$ cat src/rtl/mul_pkg.sv
// Shared types and constants for the sequential signed shift-and-add multiplier.
package mul_pkg;

   // Control states of the multiplier datapath
   typedef enum logic [1:0] {
      IDLE = 2'd0,
      RUN  = 2'd1,
      DONE = 2'd2
   } mul_state_t;

   localparam int MUL_WIDTH_DEFAULT = 8;
   localparam int STEP_W            = 4;

endpackage : mul_pkg

$ cat src/rtl/mul_addsub.sv
// Combinational adder/subtractor used for the accumulator update.
module mul_addsub #(
   parameter int W = 9
) (
   input  logic [W-1:0] a,
   input  logic [W-1:0] b,
   input  logic         sub,
   output logic [W-1:0] sum
);

   // Wraps modulo 2^W; the caller sizes W so that no overflow can occur
   assign sum = sub ? (a - b) : (a + b);

endmodule : mul_addsub

$ cat src/rtl/shift_add_datapath.sv
// Sequential signed shift-and-add multiplier: WIDTH add/shift steps per product,
// with a start/busy/done handshake and a held product register.
module shift_add_datapath
   import mul_pkg::*;
#(
   parameter int WIDTH = MUL_WIDTH_DEFAULT
) (
   input  logic                 clk,
   input  logic                 rst,
   input  logic                 start,
   input  logic [WIDTH-1:0]     multiplicand,
   input  logic [WIDTH-1:0]     multiplier,
   output logic                 busy,
   output logic                 done,
   output logic [2*WIDTH-1:0]   product,
   output logic [STEP_W-1:0]    step
);

   localparam logic [STEP_W-1:0] LAST_STEP = STEP_W'(WIDTH - 1);

   mul_state_t           state_reg;
   logic [WIDTH:0]       a_reg;        // accumulator, one guard bit above WIDTH
   logic [WIDTH-1:0]     qr_reg;       // multiplier shift register
   logic [WIDTH-1:0]     mr_reg;       // captured multiplicand
   logic [STEP_W-1:0]    step_reg;
   logic                 busy_reg;
   logic                 done_reg;
   logic [2*WIDTH-1:0]   product_reg;

   logic [WIDTH:0]       mr_ext;
   logic                 is_last;
   logic [WIDTH:0]       addsub_sum;
   logic [WIDTH:0]       a_sum;
   logic [WIDTH:0]       a_next;
   logic [WIDTH-1:0]     qr_next;

   assign mr_ext  = {mr_reg[WIDTH-1], mr_reg};
   assign is_last = (step_reg == LAST_STEP);

   // The last step subtracts: the multiplier's MSB carries negative weight
   mul_addsub #(
      .W   (WIDTH + 1)
   ) u_addsub (
      .a   (a_reg),
      .b   (mr_ext),
      .sub (is_last),
      .sum (addsub_sum)
   );

   // Select the accumulator update, then arithmetic-shift {A, Qr} right by one
   always_comb begin
      a_sum   = qr_reg[0] ? addsub_sum : a_reg;
      a_next  = {a_sum[WIDTH], a_sum[WIDTH:1]};
      qr_next = {a_sum[0], qr_reg[WIDTH-1:1]};
   end

   // Control FSM, step counter, shift registers and registered outputs
   always_ff @(posedge clk) begin
      if (rst) begin
         state_reg   <= IDLE;
         a_reg       <= '0;
         qr_reg      <= '0;
         mr_reg      <= '0;
         step_reg    <= '0;
         busy_reg    <= 1'b0;
         done_reg    <= 1'b0;
         product_reg <= '0;
      end else begin
         case (state_reg)
            IDLE, DONE: begin
               done_reg <= 1'b0;
               if (start) begin
                  state_reg <= RUN;
                  a_reg     <= '0;
                  qr_reg    <= multiplier;
                  mr_reg    <= multiplicand;
                  step_reg  <= '0;
                  busy_reg  <= 1'b1;
               end else begin
                  state_reg <= IDLE;
               end
            end
            RUN: begin
               a_reg  <= a_next;
               qr_reg <= qr_next;
               if (is_last) begin
                  state_reg   <= DONE;
                  busy_reg    <= 1'b0;
                  done_reg    <= 1'b1;
                  step_reg    <= '0;
                  product_reg <= {a_next[WIDTH-1:0], qr_next};
               end else begin
                  step_reg <= step_reg + 1'b1;
               end
            end
            default: begin
               state_reg <= IDLE;
               busy_reg  <= 1'b0;
               done_reg  <= 1'b0;
               step_reg  <= '0;
            end
         endcase
      end
   end

   assign busy    = busy_reg;
   assign done    = done_reg;
   assign product = product_reg;
   assign step    = step_reg;

endmodule : shift_add_datapath
$ cat config.mk
export PLATFORM = asap7
export DESIGN_NAME = shift_add_datapath
export DESIGN_NICKNAME = d
export VERILOG_FILES = /design/src/rtl/mul_pkg.sv /design/src/rtl/mul_addsub.sv /design/src/rtl/shift_add_datapath.sv
export SDC_FILE = /design/constraint.sdc
export NUM_CORES = 1
export LEC_CHECK = 0
export BUFFER_PORTS_ARGS = -buffer_cell BUFx2_ASAP7_75t_R
export CORE_MARGIN = 1.5
export CORE_UTILIZATION = 58
export CORNER = BC
export DETAILED_ROUTE_END_ITERATION = 8
export PLACE_DENSITY = 0.92
export SETUP_SLACK_MARGIN = 15.0
export SYNTH_ARGS = -nofsm -noshare
export SYNTH_HDL_FRONTEND = slang
export SYNTH_HIERARCHICAL = 1
export SYNTH_MINIMUM_KEEP_SIZE = 0
export SYNTH_SLANG_ARGS = --single-unit
$ cat constraint.sdc
# times in ps, capacitances in fF
create_clock -name clk -period 535 [get_ports clk]
set_clock_uncertainty 10 [all_clocks]
set_input_delay 80.25 -clock clk [delete_from_list [all_inputs] [get_ports clk]]
set_output_delay 80.25 -clock clk [all_outputs]
set_load 0.5 [all_outputs]
$ cat asap7_excerpts/config.mk
# From asap7/config.mk (excerpt)
# A value set with ?= is a default, which the design's own settings replace.
export DONT_USE_CELLS          = *x1p*_ASAP7* *xp*_ASAP7*
export DONT_USE_CELLS          += SDF* ICG*
export IO_PLACER_H             ?= M4
export IO_PLACER_V             ?= M5
export MIN_ROUTING_LAYER       ?= M2
export MIN_CLK_ROUTING_LAYER   ?= M4
export MAX_ROUTING_LAYER       ?= M7
$ cat asap7_excerpts/tech.lef
# From asap7/lef/asap7_tech_1x_201209.lef (excerpt)
LAYER M1
  TYPE ROUTING ;
  DIRECTION VERTICAL ;
  PITCH 0.036 ;
  WIDTH 0.018 ;
END M1
LAYER M2
  TYPE ROUTING ;
  DIRECTION HORIZONTAL ;
  WIDTH 0.018 ;
  PITCH 0.045 0.036 ;
END M2
LAYER M3
  TYPE ROUTING ;
  DIRECTION VERTICAL ;
  PITCH 0.036 ;
  WIDTH 0.018 ;
END M3
LAYER M4
  TYPE ROUTING ;
  DIRECTION HORIZONTAL ;
  PITCH 0.048 ;
  WIDTH 0.024 ;
END M4
LAYER M5
  TYPE ROUTING ;
  DIRECTION VERTICAL ;
  PITCH 0.048 ;
  WIDTH 0.024 ;
END M5
LAYER M6
  TYPE ROUTING ;
  DIRECTION HORIZONTAL ;
  PITCH 0.064 ;
  WIDTH 0.032 ;
END M6
LAYER M7
  TYPE ROUTING ;
  DIRECTION VERTICAL ;
  PITCH 0.064 ;
  WIDTH 0.032 ;
  TYPE ROUTING ;
  DIRECTION VERTICAL ;
END M7
# From asap7/lef/asap7sc7p5t_28_R_1x_220121a.lef (excerpt)
SITE asap7sc7p5t
  CLASS CORE ;
  SIZE 0.054 BY 0.270 ;
END asap7sc7p5t
$ cat asap7_excerpts/setRC.tcl
# From asap7/setRC.tcl (excerpt)
# kohm/um and fF/um, for estimates until the routed wires are extracted.
set_layer_rc -layer M2 -resistance 4.62311E-02 -capacitance 1.84542E-01
set_layer_rc -layer M3 -resistance 3.63251E-02 -capacitance 1.53955E-01
set_layer_rc -layer M4 -resistance 2.03083E-02 -capacitance 1.89434E-01
set_layer_rc -layer M5 -resistance 1.93005E-02 -capacitance 1.71593E-01
set_layer_rc -layer M6 -resistance 1.18619E-02 -capacitance 1.76146E-01
set_layer_rc -layer M7 -resistance 1.25311E-02 -capacitance 1.47030E-01
set_wire_rc -signal -resistance 3.23151E-02 -capacitance 1.73323E-01
set_wire_rc -clock -resistance 5.13971E-02 -capacitance 1.44549E-01
$ cat asap7_excerpts/cells.lib
/* Excerpt of the cell library that the flow read, with its values unchanged. Cells: for some kinds
   of gate, the type with the most instances after synthesis of the first run. It also covers part
   of the worst setup path after layout of the first run. Some of that path's arcs have their delay
   table, with only the index points near the path's slews and loads. Where several tables fit an
   arc's edges, the slowest sets its delay; tables that set no delay on this path are left out.
   Further tables are examples, with their first few index points only. All files have the units and
   conditions of the first. Everything else is left out. */
/* asap7/lib/NLDM/asap7sc7p5t_AO_RVT_FF_nldm_211120.lib.gz */
library (asap7sc7p5t_AO_RVT_FF_nldm_211120) {
  delay_model : table_lookup;
  capacitive_load_unit (1,ff);
  leakage_power_unit : "1pW";
  time_unit : "1ps";
  voltage_unit : "1V";
  nom_temperature : 0;
  nom_voltage : 0.77;
  operating_conditions (PVT_0P77V_0C) {
    process : 1;
    temperature : 0;
    voltage : 0.77;
  }
  lu_table_template (delay_template_7x7_x1) {
    variable_1 : input_net_transition;
    variable_2 : total_output_net_capacitance;
  }
  cell (AOI211x1_ASAP7_75t_R) {
    area : 0.17496;
    pin (Y) {
      direction : output;
      function : "(!A1 * !B * !C) + (!A2 * !B * !C)";
      timing () {
        related_pin : "A2";
        timing_sense : negative_unate;
        timing_type : combinational;
        cell_rise (delay_template_7x7_x1) {
          index_1 ("10, 20, 40");
          index_2 ("0.72, 1.44");
          values ( \
            "10.3902, 13.2441", \
            "11.7207, 14.8588", \
            "13.521, 17.0448" \
          );
        }
      }
    }
    pin (A1) {
      direction : input;
      capacitance : 0.91577;
    }
    pin (A2) {
      direction : input;
      capacitance : 0.997;
    }
    pin (B) {
      direction : input;
      capacitance : 0.975073;
    }
    pin (C) {
      direction : input;
      capacitance : 1.05968;
    }
  }
}
/* asap7/lib/NLDM/asap7sc7p5t_INVBUF_RVT_FF_nldm_220122.lib.gz */
library (asap7sc7p5t_INVBUF_RVT_FF_nldm_211120) {
  lu_table_template (delay_template_7x7_x1) {
    variable_1 : input_net_transition;
    variable_2 : total_output_net_capacitance;
  }
  cell (INVx1_ASAP7_75t_R) {
    area : 0.04374;
    leakage_power () {
      value : 32.6162;
    }
    pin (Y) {
      direction : output;
      function : "!A";
      timing () {
        related_pin : "A";
        timing_sense : negative_unate;
        timing_type : combinational;
        cell_fall (delay_template_7x7_x1) {
          index_1 ("5, 10, 20, 40");
          index_2 ("0.72, 1.44, 2.88, 5.76, 11.52");
          values ( \
            "4.69356, 6.37879, 9.72935, 16.3992, 29.7051", \
            "5.91043, 7.93671, 11.3697, 17.9746, 31.2557", \
            "7.4414, 10.1602, 14.3589, 21.2492, 34.4354", \
            "9.35102, 13.0167, 18.6943, 27.2499, 40.9069" \
          );
        }
      }
    }
    pin (A) {
      direction : input;
      capacitance : 0.683716;
    }
  }
}
/* asap7/lib/NLDM/asap7sc7p5t_OA_RVT_FF_nldm_211120.lib.gz */
library (asap7sc7p5t_OA_RVT_FF_nldm_211120) {
  lu_table_template (delay_template_7x7_x1) {
    variable_1 : input_net_transition;
    variable_2 : total_output_net_capacitance;
  }
  cell (OA211x2_ASAP7_75t_R) {
    area : 0.11664;
    leakage_power () {
      value : 109.87;
    }
    pin (Y) {
      direction : output;
      function : "(A1 * B * C) + (A2 * B * C)";
    }
    pin (A1) {
      direction : input;
      capacitance : 0.541166;
    }
    pin (A2) {
      direction : input;
      capacitance : 0.570419;
    }
    pin (B) {
      direction : input;
      capacitance : 0.437017;
    }
    pin (C) {
      direction : input;
      capacitance : 0.447261;
    }
  }
  cell (OA21x2_ASAP7_75t_R) {
    area : 0.10206;
    pin (Y) {
      direction : output;
      function : "(A1 * B) + (A2 * B)";
      timing () {
        related_pin : "A2";
        timing_sense : positive_unate;
        timing_type : combinational;
        cell_fall (delay_template_7x7_x1) {
          index_1 ("5, 10, 20");
          index_2 ("1.44, 2.88, 5.76");
          values ( \
            "16.8908, 19.3758, 23.4994", \
            "18.2879, 20.7219, 24.8418", \
            "21.2878, 23.7336, 27.8441" \
          );
        }
      }
    }
    pin (A1) {
      direction : input;
      capacitance : 0.618357;
    }
    pin (A2) {
      direction : input;
      capacitance : 0.64849;
    }
    pin (B) {
      direction : input;
      capacitance : 0.636321;
    }
  }
}
/* asap7/lib/NLDM/asap7sc7p5t_SIMPLE_RVT_FF_nldm_211120.lib.gz */
library (asap7sc7p5t_SIMPLE_RVT_FF_nldm_250407) {
  lu_table_template (delay_template_7x7) {
    variable_1 : input_net_transition;
    variable_2 : total_output_net_capacitance;
  }
  cell (AND2x2_ASAP7_75t_R) {
    area : 0.08748;
    cell_leakage_power : 91.3895;
    leakage_power () {
      value : 91.3895;
    }
    pin (Y) {
      direction : output;
      function : "(A * B)";
    }
    pin (A) {
      direction : input;
      capacitance : 0.565527;
    }
    pin (B) {
      direction : input;
      capacitance : 0.577011;
    }
  }
  cell (FAx1_ASAP7_75t_R) {
    area : 0.20412;
    pin (CON) {
      direction : output;
      function : "(!A * !B) + (!A * !CI) + (!B * !CI)";
      timing () {
        related_pin : "B";
        timing_sense : negative_unate;
        timing_type : combinational;
        when : "(!A * CI)";
        cell_rise (delay_template_7x7) {
          index_1 ("10, 20, 40");
          index_2 ("0.72, 1.44, 2.88");
          values ( \
            "16.3148, 20.2073, 27.7432", \
            "19.2649, 23.1567, 30.7468", \
            "24.4961, 29.095, 36.9912" \
          );
        }
      }
    }
    pin (SN) {
      direction : output;
      function : "(A * B * !CI) + (A * !B * CI) + (!A * B * CI) + (!A * !B * !CI)";
    }
    pin (A) {
      direction : input;
      capacitance : 2.04328;
    }
    pin (B) {
      direction : input;
      capacitance : 2.24198;
    }
    pin (CI) {
      direction : input;
      capacitance : 1.65129;
    }
  }
  cell (NAND2x1_ASAP7_75t_R) {
    area : 0.08748;
    cell_leakage_power : 73.0228;
    leakage_power () {
      value : 73.0228;
    }
    pin (Y) {
      direction : output;
      function : "(!A) + (!B)";
    }
    pin (A) {
      direction : input;
      capacitance : 1.07898;
    }
    pin (B) {
      direction : input;
      capacitance : 1.08055;
    }
  }
  cell (OR3x1_ASAP7_75t_R) {
    area : 0.08748;
    pin (Y) {
      direction : output;
      function : "(A) + (B) + (C)";
      timing () {
        related_pin : "A";
        timing_sense : positive_unate;
        timing_type : combinational;
        cell_fall (delay_template_7x7) {
          index_1 ("20, 40");
          index_2 ("0.72, 1.44, 2.88");
          values ( \
            "22.079, 24.6317, 28.8915", \
            "26.5332, 29.1725, 33.542" \
          );
        }
      }
    }
    pin (A) {
      direction : input;
      capacitance : 0.653695;
    }
    pin (B) {
      direction : input;
      capacitance : 0.613187;
    }
    pin (C) {
      direction : input;
      capacitance : 0.646268;
    }
  }
  cell (XNOR2x2_ASAP7_75t_R) {
    area : 0.16038;
    pin (Y) {
      direction : output;
      function : "(A * B) + (!A * !B)";
      timing () {
        related_pin : "B";
        timing_sense : positive_unate;
        timing_type : combinational;
        when : "A";
        cell_fall (delay_template_7x7) {
          index_1 ("5, 10");
          index_2 ("1.44, 2.88, 5.76");
          values ( \
            "18.5556, 21.1323, 25.3791", \
            "19.6256, 22.1997, 26.4508" \
          );
        }
      }
    }
    pin (A) {
      direction : input;
      capacitance : 1.08224;
    }
    pin (B) {
      direction : input;
      capacitance : 1.01434;
    }
  }
}
/* asap7/lib/NLDM/asap7sc7p5t_SEQ_RVT_FF_nldm_220123.lib */
library (asap7sc7p5t_SEQ_RVT_FF_nldm_220123) {
  lu_table_template (delay_template_7x7) {
    variable_1 : input_net_transition;
    variable_2 : total_output_net_capacitance;
  }
  power_lut_template (passive_power_template_7x1) {
    variable_1 : input_transition_time;
  }
  cell (DFFHQNx1_ASAP7_75t_R) {
    area : 0.2916;
    leakage_power () {
      value : 150.698;
    }
    pin (QN) {
      direction : output;
      function : "IQN";
      timing () {
        related_pin : "CLK";
        timing_sense : non_unate;
        timing_type : rising_edge;
        cell_fall (delay_template_7x7) {
          index_1 ("20, 40");
          index_2 ("1.44, 2.88, 5.76");
          values ( \
            "40.0331, 45.8049, 54.6668", \
            "43.9543, 49.7248, 58.5865" \
          );
        }
      }
    }
    pin (CLK) {
      direction : input;
      capacitance : 0.52201;
      internal_power () {
        when : "(!D * !QN)";
        fall_power (passive_power_template_7x1) {
          index_1 ("5, 10");
          values ( \
            "0.729938, 0.724046" \
          );
        }
      }
    }
    pin (D) {
      direction : input;
      capacitance : 0.62135;
    }
    ff (IQN,IQNN) {
      clocked_on : "CLK";
      next_state : "!D";
    }
  }
}
---- Cells and area after synthesis of the first run, for the excerpt's cell types ----
instances and area
  library cell      number  total area (um^2)
  INVx1             58      2.537
  DFFHQNx1          48      13.997
  OA211x2           28      3.266
  NAND2x1           26      2.274
  AND2x2            16      1.400
  XNOR2x2           14      2.245
  OA21x2            11      1.123
  OR3x1             10      0.875
  AOI211x1          6       1.050
  FAx1              2       0.408
  other types (25)  94      10.191
  all cells         313     39.366

---- Slew, load and delay along the final worst setup path of the first run ----
Extracted parasitics: loads include the wires, and delays are computed at the effective capacitance, not at the whole load.
start of the path
  kind .................................... register to register
  launch clock arrival .................... 43.0 ps
arc by arc
  library cell  arc        edge in and out  wire delay to the input (ps)  slew at the input (ps)  load capacitance (fF)  arc delay (ps)  output arrival (ps)
  DFFHQNx1      CLK -> QN  rise -> fall     0.0                           34.7                    4.82                   54.4            97.5
  OR3x1         A -> Y     fall -> fall     0.3                           35.7                    1.84                   29.4            127.1
  OR2x2         B -> Y     fall -> fall     0.1                           14.9                    5.86                   25.5            152.7
  INVx1         A -> Y     fall -> rise     0.7                           19.7                    2.82                   15.7            169.1
  INVx1         A -> Y     rise -> fall     0.2                           21.2                    4.78                   19.1            188.4
  AND2x2        A -> Y     fall -> fall     0.3                           28.3                    0.95                   21.2            209.9
  XNOR2x2       B -> Y     fall -> fall     0.1                           6.9                     2.28                   20.4            230.4
  FAx1          B -> CON   fall -> rise     0.1                           11.2                    0.75                   16.8            247.4
  INVx1         A -> Y     rise -> fall     0.0                           26.1                    3.39                   16.8            264.2
  FAx1          B -> CON   fall -> rise     0.4                           22.7                    2.01                   26.9            291.5
  INVx1         A -> Y     rise -> fall     0.1                           39.5                    0.68                   9.1             300.7
  MAJx2         A -> Y     fall -> fall     0.0                           11.3                    1.11                   20.0            320.7
  MAJx2         C -> Y     fall -> fall     0.1                           8.2                     2.30                   21.8            342.6
  MAJx2         C -> Y     fall -> fall     0.1                           11.6                    1.15                   20.7            363.5
  MAJx2         C -> Y     fall -> fall     0.1                           8.2                     1.12                   19.8            383.3
  XNOR2x2       A -> Y     fall -> rise     0.1                           8.2                     0.71                   20.3            403.7
  INVx1         A -> Y     rise -> fall     0.0                           6.6                     0.71                   5.1             408.8
  OA21x2        A2 -> Y    fall -> fall     0.1                           5.6                     2.43                   18.7            427.5
  AOI211x1      A2 -> Y    fall -> rise     0.2                           11.6                    0.69                   10.5            438.2
at the end point
  arrival ................................. 438.2 ps
  required time ........................... 555.2 ps
  setup slack ............................. 117.0 ps

==> summary.txt, run 1 <==
Outcome
  • Outcome: finished clean

Worst setup path
  • RR Startpoint: step[0]
  • CP Capture Type: register
  • R2R Setup Slk: 117 ps
  • Crit path top cell by count: INVx1
  • Max stage delay cell, worst path: DFFHQNx1
  • Crit Path Max Fanout: 7
  • Reg-to-reg endpoint: product[14]
  • CP bufs+invs: 5
  • Arrival @ worst endpoint: 438 ps
  • Worst r2r path cells: 18
  • Worst path required time: approximately 560 ps
  • Setup CP Type: reg2reg
  • Crit path max-delay family: adder cells
  • Critical path startpoint category: register
  • Critical Path Max Stage Delay: approximately 54 ps
  • CP Cell Sequence: OR3x1, OR2x2, INVx1, INVx1, AND2x2, XNOR2x2, FAx1, INVx1, FAx1, INVx1, MAJx2, MAJx2, MAJx2, MAJx2, XNOR2x2, INVx1, OA21x2, AOI211x1

Cells and area
  • Max reg flops: 16
  • Filler cell count: roughly 350
  • Synth-to-Final Area Change: 10.4%
  • Design Area, Final: around 43 sq um
  • Share of cells above drive strength 1: a little over two fifths
  • ANT cells: 0
  • Nets: 365

Timing
  • Final setup fails: 0
  • Fin. max-slew vios: 0
  • Slew HR: between 50% and 60%
  • Worst Max-Slew Pin Slew: between 100 and 150 ps
  • Fmax: about 2400 MHz
  • Final hold vios: 0
  • Crit path time final: 418 ps
  • Tcrit/Tclk final: about four fifths
  • Final TNS setup: 0 ps
  • RSZ-0062 raised after global routing: false
  • Post-route setup slack: around 120 ps

Synth
  • Mapped Cells: 313
  • Post-synthesis sequential area ratio: 35.6%
  • Ys async rst share: 0%
  • Synth Area per Inst: roughly 0.13 sq um
  • Most frequent cells after synthesis: INVx1, DFFHQNx1, OA211x2, NAND2x1, AND2x2
  • Ys flop type: DFFHQNx1
  • Top-area cell type share of the netlist area: a little over a third
  • Most common cell in the netlist: INVx1
  • Mapped cell area: around 39 sq um
  • Distinct cells, synth: 35
  • Largest cells by area after synthesis: DFFHQNx1, OA211x2, INVx1
  • Yosys top cell by area: DFFHQNx1
  • Yosys Warn Count: 33
  • Register bit count reported by yosys: 48
  • Post-Syn Nets: 334

Pwr
  • Tot Pwr: between 0.3 and 0.4 mW
  • Clock share of power: a little over a fifth
  • Sw Ratio: between 30% and 40%
  • Sequential share of power: 47.9%
  • Internal power: roughly 0.21 mW
  • Logic pwr share: 30.7%
  • Pleak: between 20 and 30 nW
  • Max VDD drop: 2.10 mV
  • Pwr/cell area: 7020 nW/um^2
  • Psw: approximately 0.095 mW

Drt
  • DRC Markers: 0
  • Post-route ant nets: 0
  • TritonRoute pass-1 iters: 2
  • Total Wirelength: around 660 microns
  • Via density per instance: between 6 and 7
  • Wirelength per Cell: about 1.6 microns
  • DR vias: between 2000 and 3000
  • Initial DRC Count: 64

Clocking
  • CTS Buf Count: 5
  • Clk Latency, worst-skew pair: roughly 44 ps
  • Clock sinks: 48
  • # resized after CTS: 0
  • H-Tree Depth: 2
  • CTS tree: done
  • Clock-pin slew on the worst setup and hold paths: approximately 35 ps
  • # hold bufs at CTS: 0
  • Clk buf depth: 2
  • Root Driver: BUFx2
  • Setup bufs post-CTS: 0

Placement
  • Post-DP Area: between 40 and 50 sq um
  • Placer Congestion: approximately 0.50
  • Input/output buffers: 40
  • HPWL after DPL: ~520 microns
  • DP Worst Slack: about 130 ps

Flow run
  • Max-Cap Viols: 0

Floorplan
  • Total core area: between 60 and 70 sq um
  • Die footprint: roughly 130 sq um
  • Placement Rows: 30
  • Ports: 41
  • Chip height: approximately 11 microns
  • Chip width: ~11 microns
  • Initial core utilization: between 50% and 60%

Global routing
  • First-pass GRT wire length: roughly 1.1 mm
  • GRT overflow: 0
  • Largest net degree at the start of global routing: 35
  • Total track usage: under 10%
  • Vias in the first global route: approximately 2500

Min path
  • Hold EP: a_reg[7]
  • Hold_sp: a_reg[7]
  • Hold Crit Depth: 1
  • HP Class: reg2reg
[metrics by stage]
| stage | cells | hold slack, ps | utilization [%] |
|---|---|---|---|
| after CTS | 405 | 26.6 | 65.4 |
| final | 405 | 27.0 | 65.4 |
| after global routing | 405 | 28.8 | 65.4 |
| after global placement | 397 | 24.9 | 64.1 |
| after detailed placement | 397 | 25.4 | 64.1 |
| after floorplan | 313 | 24.0 | - |
[how the worst max path moves through the flow]
| stage | startpoint | end | slack, ps | depth (start not counted) |
|---|---|---|---|---|
| 2_1_floorplan | step[0] | product[14] | 133 | 19 |
| 3_3_place_gp | step[0] | product[14] | 136 | 18 |
| 3_5_place_dp | step[0] | product[14] | 127 | 18 |
| 4_1_cts | step[0] | product[14] | 119 | 18 |
| 5_1_grt | step[0] | product[14] | 104 | 18 |
| 6_report | step[0] | product[14] | 117 | 18 |
[cell usage in the layout (no fill, tap or decap)]
master / count
INVx3: 2
OAI21x1: 2
OR4x2: 1
AND3x1: 9
AND2x4: 2
AO22x1: 1
OA211x2: 28
OA22x2: 1
AO32x1: 8
AND2x2: 16
INVx1: 58
XOR2x2: 2
OR3x1: 10
FAx1: 2
MAJx2: 6
BUFx2: 45
OR2x2: 13
CKINVDCx5p33: 1
OA21x2: 11
AND5x1: 1
AO21x1: 11
NAND2x1: 26
AOI21x1: 3
AO221x1: 2
AO33x2: 1
NOR3x1: 1
OA31x2: 1
OR4x1: 3
NOR2x1: 4
XNOR2x1: 4
XNOR2x2: 14
DFFHQNx1: 48
AOI211x1: 6
OAI22x1: 2
[logic make-up (layout without fill, tap and decap cells)]
family          Yosys count  in the layout  synth area share, %
compound gates           77             77                 23.2
fa+ha+maj                 8              8                 3.04
xor+xnor                 20             20                 8.30
simple gates             86             86                 19.9
buf+inv                  74            106                 10.0
flops                    48             48                 35.6
[area by class of cell]
class	instances	area (sq um)	share of cell area, %
Inverter	58	2.54	5.84
Clock inverter	3	0.467	1.07
Timing Repair Buffer	40	2.92	6.71
Clock buffer	5	0.365	0.839
Sequential cell	48	14.0	32.2
Multi-Input combinational cell	191	21.4	49.3
Tap cell	60	1.75	4.03
[power by group through the flow]
stage	logic [mW]	registers, mW	clock network [mW]
CTS	0.0935	0.146	0.0655
floorplan	0.0869	0.150	0
detailed placement	0.0933	0.151	0
global route	0.0971	0.146	0.0692
finish	0.0935	0.146	0.0654
global placement	0.0917	0.151	0
[metal layers]
| metal | routed length (microns) | share of wire, % | up-vias | GRT usage (%) |
|---|---|---|---|---|
| M7 | 0 | 0 | - | 0 |
| M6 | 0 | 0 | 0 | 0 |
| M5 | 27 | 4.1 | 0 | 2.49 |
| M4 | 49 | 7.5 | 24 | 1.57 |
| M2 | 265 | 40 | 1366 | 14.0 |
| M3 | 313 | 48 | 139 | 13.1 |
| M1 | - | - | 1093 | - |
Note: power is estimated with default switching activity, not from simulation.
==> run 2, diff against run 1 <==
CORE_UTILIZATION = 52   (was 58)
PLACE_DENSITY = 0.87   (was 0.92)
clock period = 350 ps   (was 535 ps; I/O delays follow)
==> run 2 against run 1 <==
Against the previous run: the flow now finishes with violations (negative setup slack); global-route usage fell by 0.55 points; die area rose by 8.4%; cell count rose by 4.2%; clock power is 54% higher; register-to-register slack got worse by 120 ps; setup slack worse by 120 ps; largest cell class unchanged.
==> summary.txt, run 2 (same netlist as run 1, synthesis figures left out) <==
Outcome
  • Outcome: finished, violations left
  • Failing checks: negative setup slack

Cells and area
  • Filler cell count: 351
  • Most frequent cells in the layout: INVx1, DFFHQNx1, BUFx2
  • Synth-to-Final Area Change: 13.8%
  • Area of the multi-input gates: about 21 sq um
  • Share of cells above drive strength 1: 44.7%
  • Nets: 380
  • Commonest non-fill, non-tap cell in the layout: INVx1
  • ANT cells: 0
  • Max reg flops: 16
  • Register area: approximately 14 sq um

Floorplan
  • Placement Rows: 31
  • Chip height: between 10 and 15 microns
  • Initial core utilization: between 50% and 60%
  • Die footprint: ~140 sq um
  • Ports: 41
  • Chip width: around 12 microns
  • Total core area: just over 70 sq um

Drt
  • DRC Markers: 0
  • Via density per instance: 6.41
  • Total Wirelength: 655 microns
  • TritonRoute pass-1 iters: 4
  • DR vias: ~2700
  • Post-route ant nets: 0
  • Initial DRC Count: 128
  • Wirelength per Cell: ~1.6 microns

Placement
  • Placer Congestion: roughly 0.54
  • DP Worst Slack: -3.03 ps
  • HPWL after DPL: just over 500 microns
  • Input/output buffers: 40

Timing
  • Slew HR: 66.8%
  • Fin. max-slew vios: 0
  • RSZ-0062 raised after global routing: true
  • Final hold vios: 0
  • Tcrit/Tclk final: 101%
  • Hold_ws: ~21 ps
  • Worst Max-Slew Pin Slew: 106 ps
  • Final setup fails: 2
  • Fmax: ~2800 MHz
  • Post-route setup slack: -4.80 ps
  • Crit path time final: approximately 350 ps

Pwr
  • Max VDD drop: approximately 2.8 mV
  • Sequential share of power: 46.7%
  • Pleak: slightly above 30 nW
  • Internal power: 0.333 mW
  • Sw Ratio: between 30% and 40%
  • Tot Pwr: 0.477 mW
  • Psw: roughly 0.14 mW
  • Logic pwr share: 32.0%
  • Clock share of power: between 20% and 30%
  • Pwr/cell area: 10600 nW/um^2

Clocking
  • # hold bufs at CTS: 0
  • Root Driver: BUFx2
  • # resized after CTS: 0
  • Clock-pin slew on the worst setup and hold paths: between 30 and 40 ps
  • CTS tree: done
  • CTS Buf Count: 5
  • Clk buf depth: 2
  • Clock sinks: between 40 and 50
  • Clk Latency, worst-skew pair: roughly 43 ps
  • H-Tree Depth: 2

Worst setup path
  • Arrival @ worst endpoint: between 300 and 400 ps
  • Critical path startpoint category: register
  • Crit Path Max Fanout: 2
  • Setup CP Type: reg2reg
  • Worst r2r path cells: 18
  • Worst path required time: 371 ps
  • CP Capture Type: register

Global routing
  • First-pass GRT wire length: 1.08 mm
  • Total track usage: approximately 5.9%
  • Largest net degree at the start of global routing: 31
  • Vias in the first global route: between 2000 and 2500
  • GRT overflow: 0

Min path
  • HP Class: in2reg
  • Hold Crit Depth: 2

Flow run
  • Max-Cap Viols: 0
==> run 2: worst paths after layout <==
| check | end | startpoint | slack, ps |
|---|---|---|---|
| max | product[14] | step[0] | -5 |
| max reg2reg | product[14] | step[0] | -5 |
| min reg2reg | a_reg[7] | a_reg[7] | 27 |
| min | product[15] | rst | 21 |
==> run 2: power groups by stage <==
stage	Combinational (mW)	Clock [mW]	Sequential [mW]
3_5_place_dp	0.147	0	0.231
3_3_place_gp	0.145	0	0.230
4_1_cts	0.150	0.101	0.223
6_report	0.153	0.101	0.223
5_1_grt	0.159	0.107	0.223
2_1_floorplan	0.133	0	0.229
==> run 2: cell type report <==
cell class | count | share of cell area [%]
Sequential cell | 48 | 31.2
Tap cell | 62 | 4.04
Clock buffer | 6 | 1.07
Timing Repair Buffer | 55 | 9.44
Multi-Input combinational cell | 191 | 47.9
Inverter | 58 | 5.89
Clock inverter | 2 | 0.390
==> run 2: worst max-delay path: stages (launching register included) <==
cell and delay [ps]:
DFFHQNx1 42, OR3x1 25, OR2x2 22, INVx5 7, INVx4 5, AND2x4 13
XNOR2x2 20, FAx1 16, INVx1 14, FAx1 22, INVx1 9, MAJx2 20
MAJx2 21, MAJx2 21, MAJx2 20, XNOR2x2 20, INVx1 5, OA21x2 19
AOI211x1 10
==> run 2: through the flow <==
step,cell area (sq um),util [%],setup TNS [ps],instances
after CTS,44.5,61.6,-11.5,419
after detailed placement,43.6,60.3,-4.66,408
after global routing,44.8,62.0,-35.2,422
after global placement,43.6,60.3,0,408
final,44.8,62.0,-7.66,422
after floorplan,39.6,-,-49.4,313
==> run 2: metal layers <==
layer  GRT usage (%)  vias up  wire (microns)  share of wire, %
M7                 0        -               0                 0
M6                 0        0               0                 0
M5              2.29        0              32               4.9
M4              1.67       25              71                11
M3              10.8      164             291                44
M2              13.9     1395             260                40
M1                 -     1122               -                 -
==> run 2: what timing repair did <==
action / in CTS / in global routing
setup buffers: 3 / 3
endpoints found under the setup margin: 4 / 6
pin swaps: 0 / 1
